--- config.mk ---
export PLATFORM = asap7
export DESIGN_NAME = gactx_dir_drain
export DESIGN_NICKNAME = d
export VERILOG_FILES = /design/src/rtl/gactx_drain_pkg.sv /design/src/rtl/gactx_drain_fifo.sv /design/src/rtl/gactx_dir_drain.sv
export SDC_FILE = /design/constraint.sdc
export NUM_CORES = 1
export LEC_CHECK = 0
export BUFFER_PORTS_ARGS = -buffer_cell BUFx2_ASAP7_75t_R
export CAP_MARGIN = 0
export CORE_MARGIN = 1
export CORE_UTILIZATION = 64
export CORNER = TC
export DETAILED_ROUTE_END_ITERATION = 12
export PLACE_DENSITY = 0.89
export SLEW_MARGIN = 20
export SYNTH_ARGS = -nofsm -noshare
export SYNTH_HDL_FRONTEND = slang
export SYNTH_HIERARCHICAL = 1
export SYNTH_MINIMUM_KEEP_SIZE = 0
export SYNTH_SLANG_ARGS = --single-unit
--- constraint.sdc ---
# times in ps, capacitances in fF
create_clock -name clk -period 870 [get_ports clk]
set_input_delay 174 -clock clk [delete_from_list [all_inputs] [get_ports clk]]
set_output_delay 174 -clock clk [all_outputs]
set_load 1 [all_outputs]
--- src/rtl/gactx_drain_pkg.sv ---
// Shared constants for the GACTX direction drain: state encodings, header layout.
// Field positions are bit offsets within each 64-bit header beat.
package gactx_drain_pkg;

  localparam logic [2:0] ST_IDLE     = 3'd0;
  localparam logic [2:0] ST_HDR      = 3'd1;
  localparam logic [2:0] ST_RD       = 3'd2;
  localparam logic [2:0] ST_FLUSH    = 3'd3;
  localparam logic [2:0] ST_CLR      = 3'd5;
  localparam logic [2:0] ST_WAIT_CLR = 3'd6;
`ifdef GACTX_DRAIN_CKSUM_EN
  localparam logic [2:0] ST_CKSUM    = 3'd4;
`endif

  typedef enum logic [2:0] {
    S_IDLE     = ST_IDLE,
    S_HDR      = ST_HDR,
    S_RD       = ST_RD,
    S_FLUSH    = ST_FLUSH,
    S_CLR      = ST_CLR,
    S_WAIT_CLR = ST_WAIT_CLR
`ifdef GACTX_DRAIN_CKSUM_EN
    , S_CKSUM  = ST_CKSUM
`endif
  } state_t;

  localparam int HDR_WORDS = 3;
  localparam int FIELD_W   = 16;
  localparam int HALF_W    = 32;

  localparam int H0_SCORE_LSB = 32;
  localparam int H0_STEPS_LSB = 0;
  localparam int H1_REF_LSB   = 48;
  localparam int H1_QRY_LSB   = 32;
  localparam int H1_NREF_LSB  = 16;
  localparam int H1_NQRY_LSB  = 0;
  localparam int H2_COUNT_LSB = 32;

endpackage

--- src/rtl/gactx_drain_fifo.sv ---
// Generic synchronous FIFO, DEPTH x WIDTH, show-ahead read; push on full is accepted
// only together with a pop, so occupancy is unchanged in that case.
module gactx_drain_fifo #(
  parameter int DEPTH = 4,
  parameter int WIDTH = 65,
  parameter int CNT_W = $clog2(DEPTH) + 1
) (
  input  logic             clk,
  input  logic             rst,
  input  logic             push,
  input  logic [WIDTH-1:0] push_dat,
  input  logic             pop,
  output logic [WIDTH-1:0] pop_dat,
  output logic             full,
  output logic             empty,
  output logic [CNT_W-1:0] count
);

  localparam int PTR_W = $clog2(DEPTH);

  logic [WIDTH-1:0] mem [DEPTH];
  logic [PTR_W-1:0] wr_ptr;
  logic [PTR_W-1:0] rd_ptr;
  logic             wr_en;
  logic             rd_en;

  assign full    = (count == CNT_W'(DEPTH));
  assign empty   = (count == '0);
  assign wr_en   = push && (!full || pop);
  assign rd_en   = pop && !empty;
  assign pop_dat = mem[rd_ptr];

  always_ff @(posedge clk) begin
    if (wr_en) mem[wr_ptr] <= push_dat;
  end

  always_ff @(posedge clk or negedge rst) begin
    if (!rst) begin
      wr_ptr <= '0;
      rd_ptr <= '0;
      count  <= '0;
    end else begin
      if (wr_en) wr_ptr <= wr_ptr + 1'b1;
      if (rd_en) rd_ptr <= rd_ptr + 1'b1;
      case ({wr_en, rd_en})
        2'b10:   count <= count + 1'b1;
        2'b01:   count <= count - 1'b1;
        default: count <= count;
      endcase
    end
  end

endmodule

--- src/rtl/gactx_dir_drain.sv ---
// Drains one GACTX tile: 3 header beats, then every direction BRAM word, then clear_done.
// First beat valid 1 cycle after done; reads are credit-limited by FIFO space (GACTX_DRAIN_CKSUM_EN adds an XOR beat).
module gactx_dir_drain
  import gactx_drain_pkg::*;
#(
  parameter int PE_WIDTH            = 25,
  parameter int LOG_MAX_TILE_SIZE   = 11,
  parameter int NUM_DIR_BLOCK       = 32,
  parameter int DIR_BRAM_ADDR_WIDTH = 14,
  parameter int FIFO_DEPTH          = 4
) (
  input  logic                             clk,
  input  logic                             rst,
  input  logic                             done,
  output logic                             clear_done,
  input  logic [PE_WIDTH-1:0]              tile_score,
  input  logic [LOG_MAX_TILE_SIZE-1:0]     ref_max_pos,
  input  logic [LOG_MAX_TILE_SIZE-1:0]     query_max_pos,
  input  logic [2*LOG_MAX_TILE_SIZE-1:0]   num_tb_steps,
  input  logic [LOG_MAX_TILE_SIZE-1:0]     num_ref_bases,
  input  logic [LOG_MAX_TILE_SIZE-1:0]     num_query_bases,
  input  logic [DIR_BRAM_ADDR_WIDTH-1:0]   dir_total_count,
  output logic [DIR_BRAM_ADDR_WIDTH-1:0]   dir_rd_addr,
  input  logic [2*NUM_DIR_BLOCK-1:0]       dir_data_out,
  output logic [2*NUM_DIR_BLOCK-1:0]       out_data,
  output logic                             out_valid,
  input  logic                             out_ready,
  output logic                             out_last,
  output logic                             busy
);

  localparam int AW    = DIR_BRAM_ADDR_WIDTH;
  localparam int LW    = LOG_MAX_TILE_SIZE;
  localparam int DW    = 2 * NUM_DIR_BLOCK;
  localparam int CNT_W = $clog2(FIFO_DEPTH) + 1;
  localparam logic [CNT_W:0] DEPTH_C = (CNT_W + 1)'(FIFO_DEPTH);
`ifdef GACTX_DRAIN_CKSUM_EN
  localparam bit CKSUM_EN = 1'b1;
`else
  localparam bit CKSUM_EN = 1'b0;
`endif

  state_t            state, state_nxt;
  logic [LW-1:0]     ref_q, qry_q, nref_q, nqry_q;
  logic [AW-1:0]     total_q;
  logic [AW-1:0]     addr_q;
  logic [1:0]        hdr_idx;
  logic              in_flight;
  logic              in_flight_last;

  logic              latch;
  logic              issue;
  logic              last_addr;
  logic              room;
  logic              push_ok;
  logic [CNT_W:0]    occ;
  logic [DW-1:0]     h0, h1, h2;

  logic              fifo_push;
  logic [DW:0]       fifo_wdat;
  logic              fifo_pop;
  logic [DW:0]       fifo_rdat;
  logic              fifo_full;
  logic              fifo_empty;
  logic [CNT_W-1:0]  fifo_count;

`ifdef GACTX_DRAIN_CKSUM_EN
  logic [DW-1:0]     cksum_q;
  logic              cks_pushed;
  logic              cks_push;
`endif

  gactx_drain_fifo #(
    .DEPTH (FIFO_DEPTH),
    .WIDTH (DW + 1)
  ) u_fifo (
    .clk      (clk),
    .rst      (rst),
    .push     (fifo_push),
    .push_dat (fifo_wdat),
    .pop      (fifo_pop),
    .pop_dat  (fifo_rdat),
    .full     (fifo_full),
    .empty    (fifo_empty),
    .count    (fifo_count)
  );

  assign out_valid   = !fifo_empty;
  assign out_data    = out_valid ? fifo_rdat[DW-1:0] : '0;
  assign out_last    = out_valid && fifo_rdat[DW];
  assign fifo_pop    = out_valid && out_ready;
  assign busy        = (state != S_IDLE);
  assign dir_rd_addr = addr_q;

  // Outstanding BRAM reads count against FIFO space so returning data always fits.
  assign occ       = {1'b0, fifo_count} + {{CNT_W{1'b0}}, in_flight};
  assign room      = (occ < DEPTH_C);
  assign push_ok   = !fifo_full || fifo_pop;
  assign last_addr = (addr_q == total_q - AW'(1));

  // H0 is built straight from the inputs so it can be pushed in the cycle done is seen.
  always_comb begin
    h0 = '0;
    h0[H0_SCORE_LSB +: HALF_W] = HALF_W'($signed(tile_score));
    h0[H0_STEPS_LSB +: HALF_W] = HALF_W'(num_tb_steps);
    h1 = '0;
    h1[H1_REF_LSB  +: FIELD_W] = FIELD_W'(ref_q);
    h1[H1_QRY_LSB  +: FIELD_W] = FIELD_W'(qry_q);
    h1[H1_NREF_LSB +: FIELD_W] = FIELD_W'(nref_q);
    h1[H1_NQRY_LSB +: FIELD_W] = FIELD_W'(nqry_q);
    h2 = '0;
    h2[H2_COUNT_LSB +: HALF_W] = HALF_W'(total_q);
  end

  always_ff @(posedge clk or negedge rst) begin
    if (!rst) state <= S_IDLE;
    else      state <= state_nxt;
  end

  always_comb begin
    state_nxt  = state;
    fifo_push  = 1'b0;
    fifo_wdat  = '0;
    issue      = 1'b0;
    latch      = 1'b0;
    clear_done = 1'b0;
`ifdef GACTX_DRAIN_CKSUM_EN
    cks_push   = 1'b0;
`endif
    if (in_flight) begin
      fifo_push = 1'b1;
      fifo_wdat = {in_flight_last, dir_data_out};
    end
    case (state)
      S_IDLE: begin
        if (done) begin
          latch     = 1'b1;
          fifo_push = 1'b1;
          fifo_wdat = {1'b0, h0};
          state_nxt = S_HDR;
        end
      end
      S_HDR: begin
        if (push_ok) begin
          fifo_push = 1'b1;
          if (hdr_idx == 2'(HDR_WORDS - 1)) begin
            fifo_wdat = {(total_q == '0) && !CKSUM_EN, h2};
            state_nxt = (total_q == '0) ? S_FLUSH : S_RD;
          end else begin
            fifo_wdat = {1'b0, h1};
          end
        end
      end
      S_RD: begin
        if (room) begin
          issue = 1'b1;
          if (last_addr) state_nxt = S_FLUSH;
        end
      end
      S_FLUSH: begin
`ifdef GACTX_DRAIN_CKSUM_EN
        if (!in_flight) state_nxt = S_CKSUM;
`else
        if (!in_flight && fifo_empty) state_nxt = S_CLR;
`endif
      end
`ifdef GACTX_DRAIN_CKSUM_EN
      S_CKSUM: begin
        if (!cks_pushed) begin
          if (push_ok) begin
            cks_push  = 1'b1;
            fifo_push = 1'b1;
            fifo_wdat = {1'b1, cksum_q};
          end
        end else if (fifo_empty) begin
          state_nxt = S_CLR;
        end
      end
`endif
      S_CLR: begin
        clear_done = 1'b1;
        state_nxt  = S_WAIT_CLR;
      end
      S_WAIT_CLR: begin
        // done is only watched for its fall here; a held level cannot restart the tile.
        if (!done) state_nxt = S_IDLE;
      end
      default: state_nxt = S_IDLE;
    endcase
  end

  always_ff @(posedge clk or negedge rst) begin
    if (!rst) begin
      ref_q          <= '0;
      qry_q          <= '0;
      nref_q         <= '0;
      nqry_q         <= '0;
      total_q        <= '0;
      addr_q         <= '0;
      hdr_idx        <= '0;
      in_flight      <= 1'b0;
      in_flight_last <= 1'b0;
    end else begin
      in_flight      <= issue;
      in_flight_last <= issue && last_addr && !CKSUM_EN;
      if (latch) begin
        ref_q   <= ref_max_pos;
        qry_q   <= query_max_pos;
        nref_q  <= num_ref_bases;
        nqry_q  <= num_query_bases;
        total_q <= dir_total_count;
        hdr_idx <= 2'd1;
        addr_q  <= '0;
      end else begin
        if (state == S_HDR && fifo_push) hdr_idx <= hdr_idx + 2'd1;
        if (issue) addr_q <= addr_q + AW'(1);
      end
    end
  end

`ifdef GACTX_DRAIN_CKSUM_EN
  always_ff @(posedge clk or negedge rst) begin
    if (!rst) begin
      cksum_q    <= '0;
      cks_pushed <= 1'b0;
    end else if (state == S_IDLE) begin
      cksum_q    <= '0;
      cks_pushed <= 1'b0;
    end else begin
      if (in_flight) cksum_q <= cksum_q ^ dir_data_out;
      if (cks_push) cks_pushed <= 1'b1;
    end
  end
`endif

endmodule

; Yosys cells after proc, flatten, opt, wreduce, memory -nomap -nowiden
; Memories as Yosys holds them, arrays and structs flattened.
; Index checks and enable logic that the tools add are counted.
[classes]
eq_ne = 17
muxes = 31
reduce_logical = 19
order_cmp = 1
add_sub_neg = 8
[ops]
columns = cell, n
row1 = 65-bit two-way mux, 4
row2 = 65-bit one-hot mux with 2 select lines, 1
row3 = 64-bit two-way mux, 1
row4 = 14-bit two-way mux, 2
row5 = 3-bit two-way mux, 7
row6 = 3-bit one-hot mux with 6 select lines, 1
row7 = 14-bit by 1-bit adder with 14-bit output (second input constant), 1
row8 = 14-bit == test, 1
row9 = 14-bit logical NOT, 1
row10 = 2-bit inequality test (second input constant), 7
row11 = 14-bit by 1-bit subtractor with 14-bit output (second input constant), 1
row12 = 1-bit two-way mux, 11
row13 = 3-bit == test (second input constant), 3
row14 = 1-bit logical AND, 7
row15 = 7-bit AND reduction, 1
row16 = 2-bit by 1-bit adder with 2-bit output (second input constant), 3
row17 = 3-bit by 2-bit == test with 1-bit output (second input constant), 2
row18 = 3-bit logical NOT, 2
row19 = 3-bit one-hot mux with 2 select lines, 1
row20 = 2-bit nonzero test, 3
row21 = 3-bit by 1-bit adder with 4-bit output, 1
row22 = 2-bit == test (second input constant), 2
row23 = 4-bit by 3-bit less-than comparator with 1-bit output (second input constant), 1
row24 = 2-bit two-way mux, 2
row25 = 8 further kinds, 10
[word_totals]
out_inout_bits = 82
regBits = 86
ramBits = 260
word_cells = 90
n_memories = 1
[memory_table]
columns = memory, words, word_bits, read_ports, rd_ports_with_merged_regs, wr, line_no
row1 = u_fifo.mem, 4, 65, 1, 0, 1, gactx_drain_fifo.sv:21  ; logic [WIDTH-1:0] mem [DEPTH];

; Logic depth before layout (Yosys ltp)
; Gate-level depths: netlist of run 1.
[depth]
depth_word = 9
mapped_depth = 13
depth_no_buf = 9

; Hierarchy
; The synthesis of run 1 kept the hierarchy.
[by_module_without_submodules]
columns = module, cells_per_inst, n_inst, seq_area_each_um2, area_per_inst_um2
row1 = gactx_drain_fifo, 1419, 1, 78.470, 183.169
row2 = gactx_dir_drain, 604, 1, 29.947, 80.088

; Worst setup path after synthesis of run 1
; OpenSTA, ideal clock, no wires.
[synth_path]
path_kind = input port to flip-flop
startpoint = input done
endpoint = memory u_fifo.mem[0][11]
slack_ps = 387.8
required_time_ps = 850.5
arrival_ps = 462.7
n_path_buf = 5
stages = 10
setup_time_ps = 19.5
path_cell_list = BUFx2 > AND2x2 > BUFx2 > OR3x1 > BUFx3 > AND3x1 > BUFx3 > BUFx2 > AND3x1 > AO21x1
[synth_via]
elab_chain_cells = 5
[synth_rtl]
columns = element, line_no
row1 = start: declaration, gactx_dir_drain.sv:14  ; input logic done,
row2 = 1-bit two-way mux, gactx_dir_drain.sv:136  ; if (done) begin
row3 = 1-bit one-hot mux with 2 select lines, gactx_dir_drain.sv:134  ; case (state)
row4 = via fifo_push, gactx_dir_drain.sv:59  ; logic fifo_push;
row5 = 1-bit logical AND, gactx_drain_fifo.sv:29  ; assign wr_en = push && (!full || pop);
row6 = 1-bit two-way mux, gactx_drain_fifo.sv:34  ; if (wr_en) mem[wr_ptr] <= push_dat;
row7 = 1-bit two-way mux (implied by the code), gactx_drain_fifo.sv:34
row8 = end: declaration, gactx_drain_fifo.sv:21
; The timed path passes the listed nets, and every way through them passes these cells.

; Final worst setup path of run 1
[layout_path]
startpoint = register u_fifo.count[0]
endpoint = memory u_fifo.mem[0][45]
[layout_via]
elab_chain_cells = 9
[layout_rtl]
columns = element, line_no
row1 = start: declaration, gactx_drain_fifo.sv:16  ; output logic [CNT_W-1:0] count
row2 = start signal: assignment, gactx_drain_fifo.sv:46  ; 2'b10: count <= count + 1'b1;
row3 = start signal: assignment, gactx_drain_fifo.sv:47  ; 2'b01: count <= count - 1'b1;
row4 = start signal: assignment, gactx_drain_fifo.sv:48  ; default: count <= count;
row5 = 3-bit logical NOT *, gactx_drain_fifo.sv:28  ; assign empty = (count == '0);
row6 = via fifo_empty, gactx_dir_drain.sv:64  ; logic fifo_empty;
row7 = 1-bit logical NOT *, gactx_dir_drain.sv:88  ; assign out_valid = !fifo_empty;
row8 = 1-bit logical AND *, gactx_dir_drain.sv:91  ; assign fifo_pop = out_valid && out_ready;
row9 = via fifo_pop, gactx_dir_drain.sv:61  ; logic fifo_pop;
row10 = 1-bit logical OR *, "gactx_drain_fifo.sv:29, gactx_dir_drain.sv:98"
row11 = 1-bit two-way mux, gactx_dir_drain.sv:144  ; if (push_ok) begin
row12 = 1-bit one-hot mux with 2 select lines, gactx_dir_drain.sv:134
row13 = 1-bit logical AND, gactx_drain_fifo.sv:29
row14 = 1-bit two-way mux, gactx_drain_fifo.sv:34
row15 = 1-bit two-way mux (implied by the code), gactx_drain_fifo.sv:34
; Mark *: on every way through the listed nets, which the timed path passes. The rest lies on a longest branch.

==> qor.yml, run 1 <==
drt:
  wl_um: 6047
  post_drt_wl_per_cell_um: 2.504
  wl_m2_um: 2036
  m4_length_um: 992
  first_pass_iters: 4
  drc: 0
  ant_nets: 0
  wl_m3_um: 2834
  via_per_inst: 8.122
  first_iter_violations: 596
  via_count: 19615
floorplanning:
  die_y_um: 22.28
  start_util_pct: 65.07
  dieArea_sq_um: 496.4
  io_pins: 255
  dieWidth_um: 22.28
  rows: 74
  core_area_sq_um: 404.6
worst_setup_path:
  cp_common_cell: "AND3x1"
  critical_path_buf_inv_count: 3
  slowest_stage: "DFFASRHQNx1"
  path_cells: "AND3x1 > INVx2 > AND2x2 > OR4x1 > BUFx3 > BUFx10 > AND3x1 > AO21x1"
  critPathMaxStageDelay_ps: 88
  critPathTopFamily: "buffers and inverters"
  cp-end-kind: "register"
  r2r_slack_ps: 190
  cp.arrival_ps: 768
  worstPathMaxFanout: 148
  crit_type: "reg2reg"
  required_ps: 958
  worst_setup_path_start_kind: "register"
timing:
  final_max_slew_viol_count: 0
  clock.fmax_mhz: 1470
  setup-violations-final: 0
  slew_headroom_pct: 5.873
  skew_ps: 7.013
  period_needed_ps: 680.4
  post-route-period-util_pct: 78.20
  tns_ps: 0
  hold_viol: 0
  worst_slew_pin_slew_ps: 301.2
  rsz0062_at_grt: "false"
cts:
  cts.repair.resized: 0
  clk_latency_ps: 98
  clockBufferDepth: 3
  cts_sinks: 346
  clkSlewWorstSetupHoldPaths_ps: 16
  cts_setup_buffers: 0
  numCtsBuffers: 40
  ctsHoldBuffers: 0
  cts_tree: "done"
  cts_root_buf: "BUFx4"
  cts_max_level: 2
grt:
  overflow: 0
  grt_pass1_vias: 17943
  track_usage_pct: 14.17
  grt_max_degree: 149
  grt_pass1_wl_um: 9271
layout:
  area_delta_synth_final_pct: 8.391
  finalNonFillerCells: 2415
  diodes: 0
  drive_above_1_share_pct: 34.10
  nNetsFinal: 2413
  utilization_pct: 70.53
power_and_ir_drop:
  ir_drop_mv: 4.608
  leakage_nw: 238.7
  power_density_mw_per_mm2: 9636
  finalPower_mw: 2.750
synth:
  ys_types: 43
  synth_top_area_share_pct: 28.80
  ys_async_sr_fraction_pct: 24.86
  synth_area_per_cell_sq_um: 0.1301
  synthTopCellsByArea: "DFFHQNx1 (29%), DFFASRHQNx1 (12%), AO21x1 (9.8%)"
  yosysTopAreaCell: "DFFHQNx1"
  ys.flop_type: "DFFHQNx1"
  syn-instance-count: 2023
  ys_ff_latch: 346
  syn-cell-area_sq_um: 263.3
  yosys_warnings: 33
  ys_seq_area_share_pct: 41.18
place:
  dp.cells: 2344
  gp_congestion: 0.5767
  dp_hpwl_um: 3841
  io_buffers: 254
outcome:
  outcome: "completed"
worst_hold_path:
  hold_class: "reg2reg"
run:
  drv_cap: 0
path summary, 6_finish.rpt:
path | endpoint | from | cells after the start
hold reg to reg | u_fifo/mem[0][13]$_DFFE_PP_ | u_fifo/mem[0][13]$_DFFE_PP_ | 2
setup / recovery | u_fifo/mem[0][45]$_DFFE_PP_ | u_fifo/count[0]$_DFFE_PN0P_ | 8
max in group asynchronous | state[1]$_DFFE_PN0P_ | rst | 2
min in group asynchronous | ref_q[6]$_DFFE_PN0P_ | rst | 1
setup reg to reg | u_fifo/mem[0][45]$_DFFE_PP_ | u_fifo/count[0]$_DFFE_PN0P_ | 8
hold / removal | u_fifo/mem[0][13]$_DFFE_PP_ | u_fifo/mem[0][13]$_DFFE_PP_ | 2
cell usage after synthesis (9+ instances only):
cell           n
AND2x2        85
AND3x1       127
AO21x1       295
AO21x2       110
AO222x2       38
AO32x1        14
AOI21x1      132
BUFx2        124
BUFx3         23
BUFx4f        10
BUFx6f        24
DFFASRHQNx1   86
DFFHQNx1     260
INVx1        195
NAND2x1       76
NOR2x1        94
OA211x2       73
OA21x2        75
OAI21x1       20
OR2x2          9
OR3x1         81
XNOR2x2       15
XOR2x2        10
kinds of logic (layout without fill, tap and decap cells):
| logic type | after synthesis | in the layout | synth area share [%] |
|---|---|---|---|
| other | 2 | 86 | 0.03323 |
| buffers and inverters | 384 | 544 | 9.642 |
| AO/OA/AOI/OAI | 765 | 765 | 30.53 |
| XOR/XNOR | 26 | 26 | 1.589 |
| flip-flops | 346 | 346 | 41.18 |
| AND/OR/NAND/NOR | 500 | 500 | 17.02 |
registers in the layout (all words and copies together) (netlist names):
register,count
ref_q,11
u_fifo/mem,260
nqry_q,11
u_fifo/rd_ptr,2
u_fifo/count,3
hdr_idx,2
state,3
total_q,14
u_fifo/wr_ptr,2
qry_q,11
nref_q,11
in_flight_last,1
in_flight,1
dir_rd_addr,14
power by group:
group / switching, mW / internal [mW] / leakage [nW]
Combinational: 0.712 / 0.716 / 154
Clock: 0.164 / 0.186 / 11.6
Sequential: 0.138 / 0.834 / 72.9
placed cells by master, fill, tap and decap left out, drive strengths merged, types with 75 or more instances in the layout:
master | Yosys | final
BUF | 184 | 339
OR3 | 81 | 81
DFFASRHQN | 86 | 86
AOI21 | 132 | 132
OA21 | 75 | 75
NAND2 | 78 | 78
AND2 | 87 | 87
AO21 | 405 | 405
TIEHI | 2 | 86
INV | 200 | 205
NOR2 | 94 | 94
AND3 | 129 | 129
DFFHQN | 260 | 260
area by class of cell:
cell class / instances / area [sq um]
Clock buffer: 64 / 8.865
Clock inverter: 5 / 0.3062
Fill cell: 2009 / 119.3
Inverter: 200 / 8.908
Multi-Input combinational cell: 1291 / 129.4
Sequential cell: 346 / 108.4
Tap cell: 148 / 4.316
Tie cell: 86 / 3.762
Timing Repair Buffer: 275 / 21.40
worst register-to-register path: cells and delay by family, from the launching register on:
family | cells | stage delay (ps)
and+or+nand+nor | 4 | 311
buffers and inverters | 3 | 249
DFF | 1 | 88
AOI/OAI and AO/OA | 1 | 23
metrics by stage:
step                      worst slack [ps]  instance area [sq um]  hold slack [ps]
final                                189.6                  285.3            65.34
after global routing                 195.8                  285.3            66.43
after CTS                            239.1                  284.5            65.36
after detailed placement             241.2                  275.3            64.81
after global placement               254.7                  275.3            64.68
after floorplan                      387.8                  266.9            63.45
layer usage:
layer  GRT usage (%)  part of all wire [%]  vias up
M1                 -                     -     7305
M2             32.98                    34    10436
M3             27.80                    47     1660
M4             5.600                    16      212
M5             2.943                   2.9        2
M6            0.1370                 0.099        0
M7                 0                     0        -
Note: power is estimated with default switching activity, not from simulation.
==> run 2, diff against run 1 <==
--- a/config.mk
+++ b/config.mk
@@ -5,13 +5,14 @@
 export SDC_FILE = /design/constraint.sdc
 export NUM_CORES = 1
 export LEC_CHECK = 0
+export ABC_AREA = 1
 export BUFFER_PORTS_ARGS = -buffer_cell BUFx2_ASAP7_75t_R
 export CAP_MARGIN = 0
 export CORE_MARGIN = 1
-export CORE_UTILIZATION = 64
+export CORE_UTILIZATION = 53
 export CORNER = TC
 export DETAILED_ROUTE_END_ITERATION = 12
-export PLACE_DENSITY = 0.89
+export PLACE_DENSITY = 0.79
 export SLEW_MARGIN = 20
 export SYNTH_ARGS = -nofsm -noshare
 export SYNTH_HDL_FRONTEND = slang
==> constraint.sdc (replaced) <==
# times in ps, capacitances in fF
create_clock -name clk -period 550 [get_ports clk]
set_input_delay 110 -clock clk [delete_from_list [all_inputs] [get_ports clk]]
set_output_delay 110 -clock clk [all_outputs]
set_load 1 [all_outputs]
==> run 2 against run 1 <==
Compared with the run above: non-clock buffer count grew 12; first-iteration DRC count shrank 24%; area after synthesis shrank 3.1%; critical path type is now reg2out; via count shrank 7.3%.
==> qor.yml, run 2 <==
timing:
  tns_ps: 0
  slew_headroom_pct: 26.16
  rsz0062_at_grt: "false"
  hold_viol: 0
  worst_slew_pin_slew_ps: 236.3
  post-route-period-util_pct: 93.97
  period_needed_ps: 516.8
  skew_ps: 11.90
  clock.fmax_mhz: 1935
  setup-violations-final: 0
  final_max_slew_viol_count: 0
synth:
  synthTopCellsByCount: "AO21x1 (615), NOR2x1 (357), DFFHQNx1 (260)"
  ys_seq_area_share_pct: 42.52
  ys_async_sr_fraction_pct: 24.86
  syn-cell-area_sq_um: 255.0
  synth_comb_area_leader: "compound AO/OA/AOI/OAI gates"
  synth_compound_area_share_pct: 26.58
  synthMostInstantiatedCell: "AO21x1"
  ys_types: 32
  yosys_warnings: 33
  ys_ff_latch: 346
  ys.flop_type: "DFFHQNx1"
  synth-adder-area-share_pct: 0
  syn-instance-count: 1977
  synth_area_per_cell_sq_um: 0.1290
  synthTopCellsByArea: "DFFHQNx1 (30%), AO21x1 (21%), DFFASRHQNx1 (13%)"
  synthSimpleGateAreaFrac_pct: 21.81
  synthXorXnorAreaFrac_pct: 1.195
  yosysTopAreaCell: "DFFHQNx1"
  synth_top_area_share_pct: 29.73
cts:
  ctsHoldBuffers: 0
  cts.repair.resized: 0
  cts_max_level: 1
  cts_root_buf: "BUFx8"
  cts_setup_buffers: 0
  clkSlewWorstSetupHoldPaths_ps: 18
  cts_tree: "done"
  clk_latency_ps: 93
  clockBufferDepth: 3
  numCtsBuffers: 19
  cts_sinks: 346
floorplanning:
  rows: 80
  die_y_um: 23.93
  io_pins: 255
  core_area_sq_um: 472.4
  start_util_pct: 53.98
  dieArea_sq_um: 572.8
  dieWidth_um: 23.93
drt:
  post_drt_wl_per_cell_um: 2.378
  first_pass_iters: 4
  via_per_inst: 7.586
  ant_nets: 0
  wl_um: 5702
  via_count: 18191
  first_iter_violations: 452
  drc: 0
layout:
  drive_above_1_share_pct: 19.79
  fillers: 2493
  nNetsFinal: 2398
  diodes: 0
  utilization_pct: 59.30
  finalNonFillerCells: 2398
  largest_reg_flops: 260
  area_delta_synth_final_pct: 9.864
  largest-register: "u_fifo/mem"
  finish.instance_area_sq_um: 280.1
  layout_common_cells: "AO21x1 (615), NOR2x1 (357), DFFHQNx1 (260), BUFx2 (254), INVx1 (120)"
  final_common_cell: "AO21x1"
worst_setup_path:
  critPathMaxStageDelay_ps: 73
  worstPathMaxFanout: 68
  crit_type: "reg2out"
  worst_setup_path_start_kind: "register"
  required_ps: 440
  path_cells: "INVx4 > BUFx3 > AO21x1 > AO21x1 > NAND2x1 > AND2x2 > BUFx2"
  timing.rr.start: "u_fifo/count[2]$_DFFE_PN0P_"
  r2r-end: "u_fifo/mem[2][29]$_DFFE_PP_"
  reg2reg_depth: 11
  cp_common_cell: "AO21x1"
  critical_path.startpoint: "u_fifo/rd_ptr[1]$_DFFE_PN0P_"
  slowest_stage: "DFFASRHQNx1"
  r2r_slack_ps: 60
  cp-end-kind: "output port"
  cp.arrival_ps: 407
outcome:
  outcome: "completed"
place:
  placed_cell_area_sq_um: 271.5
  dp.cells: 2364
  dp_hpwl_um: 3949
  io_buffers: 254
  gp_congestion: 0.5765
grt:
  grt_pass1_vias: 16668
  overflow: 0
  grt_max_degree: 161
  grt_pass1_wl_um: 8734
  track_usage_pct: 11.74
power_and_ir_drop:
  power_density_mw_per_mm2: 16170
  leakage_nw: 227.4
  ir_drop_mv: 5.204
run:
  drv_cap: 0
worst_hold_path:
  whs_path_depth: 2
  hp-start: "ref_max_pos[5]"
  hold_end: "ref_q[5]$_DFFE_PN0P_"
  hold_class: "in2reg"
## run 2: changes by cell type after synthesis, moves of 41 or more
cell	before	now
NOR2x1	94	357
AO21x2	110	0
INVx1	195	123
OA21x2	75	5
BUFx2	124	83
AOI21x1	132	15
OR3x1	81	8
OA211x2	73	0
AO21x1	295	615
AND3x1	127	24
## run 2: worst max path at each step
stage	endpoint	slack [ps]
floorplan	u_fifo/mem[1][14]$_DFFE_PP_	98
global placement	u_fifo/mem[0][3]$_DFFE_PP_	92
detailed placement	u_fifo/mem[2][29]$_DFFE_PP_	85
CTS	out_data[50]	34
global route	out_data[50]	16
finish	out_data[52]	33
## run 2: final cells by class
class,count,area (sq um),area share [%]
clock buffer,26,7.655,2.733
multi-input combinational,1361,126.4,45.14
tie,86,3.762,1.343
tap,160,4.666,1.666
timing repair buffer,287,22.70,8.104
clock inverter,8,0.9769,0.3487
inverter,124,5.511,1.967
sequential,346,108.4,38.70
## run 2: per-stage QoR
stage	hold slack, ps	setup slack (ps)	power (mW)
finish	34.71	33.17	4.530
CTS	34.79	33.50	4.534
global placement	63.22	91.68	3.944
detailed placement	64.13	84.65	3.972
floorplan	60.44	98.19	3.660
global route	29.72	16.42	4.690
## run 2: cells by family after synthesis
| logic type | after synthesis |
|---|---|
| XOR/XNOR | 19 |
| flip-flops | 346 |
| AND/OR/NAND/NOR | 613 |
| AO/OA/AOI/OAI | 729 |
| other | 2 |
| buffers and inverters | 268 |
## run 2: report_power, final
group / total [mW] / internal [mW] / leakage (nW) / switching, mW
registers: 1.56 / 1.31 / 72.7 / 0.252
logic: 2.39 / 1.14 / 142 / 1.26
clock network: 0.575 / 0.306 / 13.0 / 0.269
total: 4.53 / 2.75 / 227 / 1.78
## run 2: per-layer routing
layer / GRT usage [%] / up-vias / wire [um]
M1: - / 7011 / -
M3: 22.57 / 1209 / 2598
M7: 0 / - / 0
M6: 0 / 0 / 0
M4: 2.926 / 180 / 652
M5: 2.240 / 0 / 176
M2: 29.92 / 9791 / 2275
## run 2: worst max-delay path, delay by kind of cell (launching register included)
kind	cells	cell delay, ps
compound gates	2	57
flops	1	73
simple gates	2	40
buf+inv	3	132
==> run 3, diff against run 2 <==
--- a/config.mk
+++ b/config.mk
@@ -13,6 +13,7 @@
 export CORNER = TC
 export DETAILED_ROUTE_END_ITERATION = 12
 export PLACE_DENSITY = 0.79
+export RECOVER_POWER = 25
 export SLEW_MARGIN = 20
 export SYNTH_ARGS = -nofsm -noshare
 export SYNTH_HDL_FRONTEND = slang
==> run 3 against run 2 <==
Compared with the run above: utilization hardly changed; maximum frequency stayed put; count of clock-buffer cells in the layout did not move; largest power group unchanged; critical path type unchanged.
==> qor.yml, run 3 (synthesis results as in run 2) <==
worst_setup_path:
  cp-end-kind: "output port"
  cp_common_cell: "AO21x1"
  path_cells: "INVx4 > BUFx3 > AO21x1 > AO21x1 > NAND2x1 > AND2x2 > BUFx2"
  worstPathMaxFanout: 68
  critPathMaxStageDelay_ps: 73
  slowest_stage: "DFFASRHQNx1"
  required_ps: 440
  critPathTopFamily: "buffers and inverters"
  worst_setup_path_start_kind: "register"
  crit_type: "reg2out"
  cp.arrival_ps: 407
  critical_path_buf_inv_count: 3
grt:
  overflow: 0
  track_usage_pct: 11.74
  grt_pass1_vias: 16668
  grt_pass1_wl_um: 8734
  grt_max_degree: 161
cts:
  clk_latency_ps: 93
  clockBufferDepth: 3
  cts_tree: "done"
  cts_root_buf: "BUFx8"
  ctsHoldBuffers: 0
  cts_max_level: 1
  numCtsBuffers: 19
  cts.repair.resized: 0
  cts_sinks: 346
  cts_setup_buffers: 0
  clkSlewWorstSetupHoldPaths_ps: 18
timing:
  rsz0062_at_grt: "false"
  clock.fmax_mhz: 1935
  period_needed_ps: 516.8
  skew_ps: 11.90
  tns_ps: 0
  setup-violations-final: 0
  hold_viol: 0
  post-route-period-util_pct: 93.97
  slew_headroom_pct: 6.965
  final_max_slew_viol_count: 0
  worst_slew_pin_slew_ps: 297.7
floorplanning:
  dieArea_sq_um: 572.8
  die_y_um: 23.93
  core_area_sq_um: 472.4
  io_pins: 255
  dieWidth_um: 23.93
  rows: 80
  start_util_pct: 53.98
drt:
  wl_um: 5702
  post_drt_wl_per_cell_um: 2.378
  via_count: 18190
  via_per_inst: 7.585
  first_pass_iters: 4
  drc: 0
  first_iter_violations: 452
  ant_nets: 0
layout:
  largest-register: "u_fifo/mem"
  largest_reg_flops: 260
  utilization_pct: 59.29
  drive_above_1_share_pct: 19.79
  layout_common_cells: "AO21x1 (615), NOR2x1 (357), DFFHQNx1 (260), BUFx2 (256), INVx1 (120)"
  final_common_cell: "AO21x1"
  diodes: 0
  area_delta_synth_final_pct: 9.852
  nNetsFinal: 2398
place:
  gp_congestion: 0.5765
  dp_hpwl_um: 3949
  io_buffers: 254
outcome:
  outcome: "completed"
worst_hold_path:
  hold_class: "in2reg"
run:
  drv_cap: 0
power_and_ir_drop:
  ir_drop_mv: 5.204
  leakage_nw: 227.3
  finalPower_mw: 4.530
  power_density_mw_per_mm2: 16170
==> run 3: cell count changes in the layout (fill, tap and decap cells not counted) <==
cell and change:
BUFx2 +2, BUFx3 -2
==> run 3: final timing paths <==
check / start / to / slack (ps) / cells after the start
worst max-delay path: u_fifo/rd_ptr[1]$_DFFE_PN0P_ / out_data[52] / 33 / 7
worst min-delay path: ref_max_pos[5] / ref_q[5]$_DFFE_PN0P_ / 35 / 2
worst max register to register: u_fifo/count[2]$_DFFE_PN0P_ / u_fifo/mem[2][29]$_DFFE_PP_ / 60 / 11
worst min register to register: dir_rd_addr[3]$_DFFE_PN0P_ / dir_rd_addr[3]$_DFFE_PN0P_ / 63 / 1
max in group asynchronous: rst / nref_q[8]$_DFFE_PN0P_ / 313 / 2
min in group asynchronous: rst / nqry_q[5]$_DFFE_PN0P_ / 64 / 1
==> run 3: area by class of cell <==
type	instances	area (sq um)
clock buffers	26	7.655
clock inverters	8	0.9769
fillers	2495	192.3
inverters	124	5.511
multi-input cells	1361	126.4
flip-flops and latches	346	108.4
well taps	160	4.666
tie cells	86	3.762
repair buffers	287	22.67
==> run 3: power breakdown <==
| group | internal, mW | total, mW | switching [mW] |
|---|---|---|---|
| combinational | 1.14 | 2.39 | 1.26 |
| clock | 0.306 | 0.575 | 0.269 |
| sequential | 1.31 | 1.56 | 0.252 |
==> run 3: routing by layer <==
metal  up-vias  wire length [um]  GRT usage [%]
M1        7011                 -              -
M2        9788              2274          29.92
M3        1211              2598          22.57
M4         180               653          2.926
M5           0               176          2.240
M6           0                 0              0
M7           -                 0              0
==> run 3: stage by stage <==
stage,instance area (sq um),hold slack (ps),setup slack [ps],instances
after floorplan,258.6,60.44,98.19,2061
after global placement,271.5,63.22,91.68,2364
after detailed placement,271.5,64.13,84.65,2364
after CTS,280.1,34.79,33.50,2398
after global routing,280.1,29.72,16.42,2398
final,280.1,34.71,33.17,2398
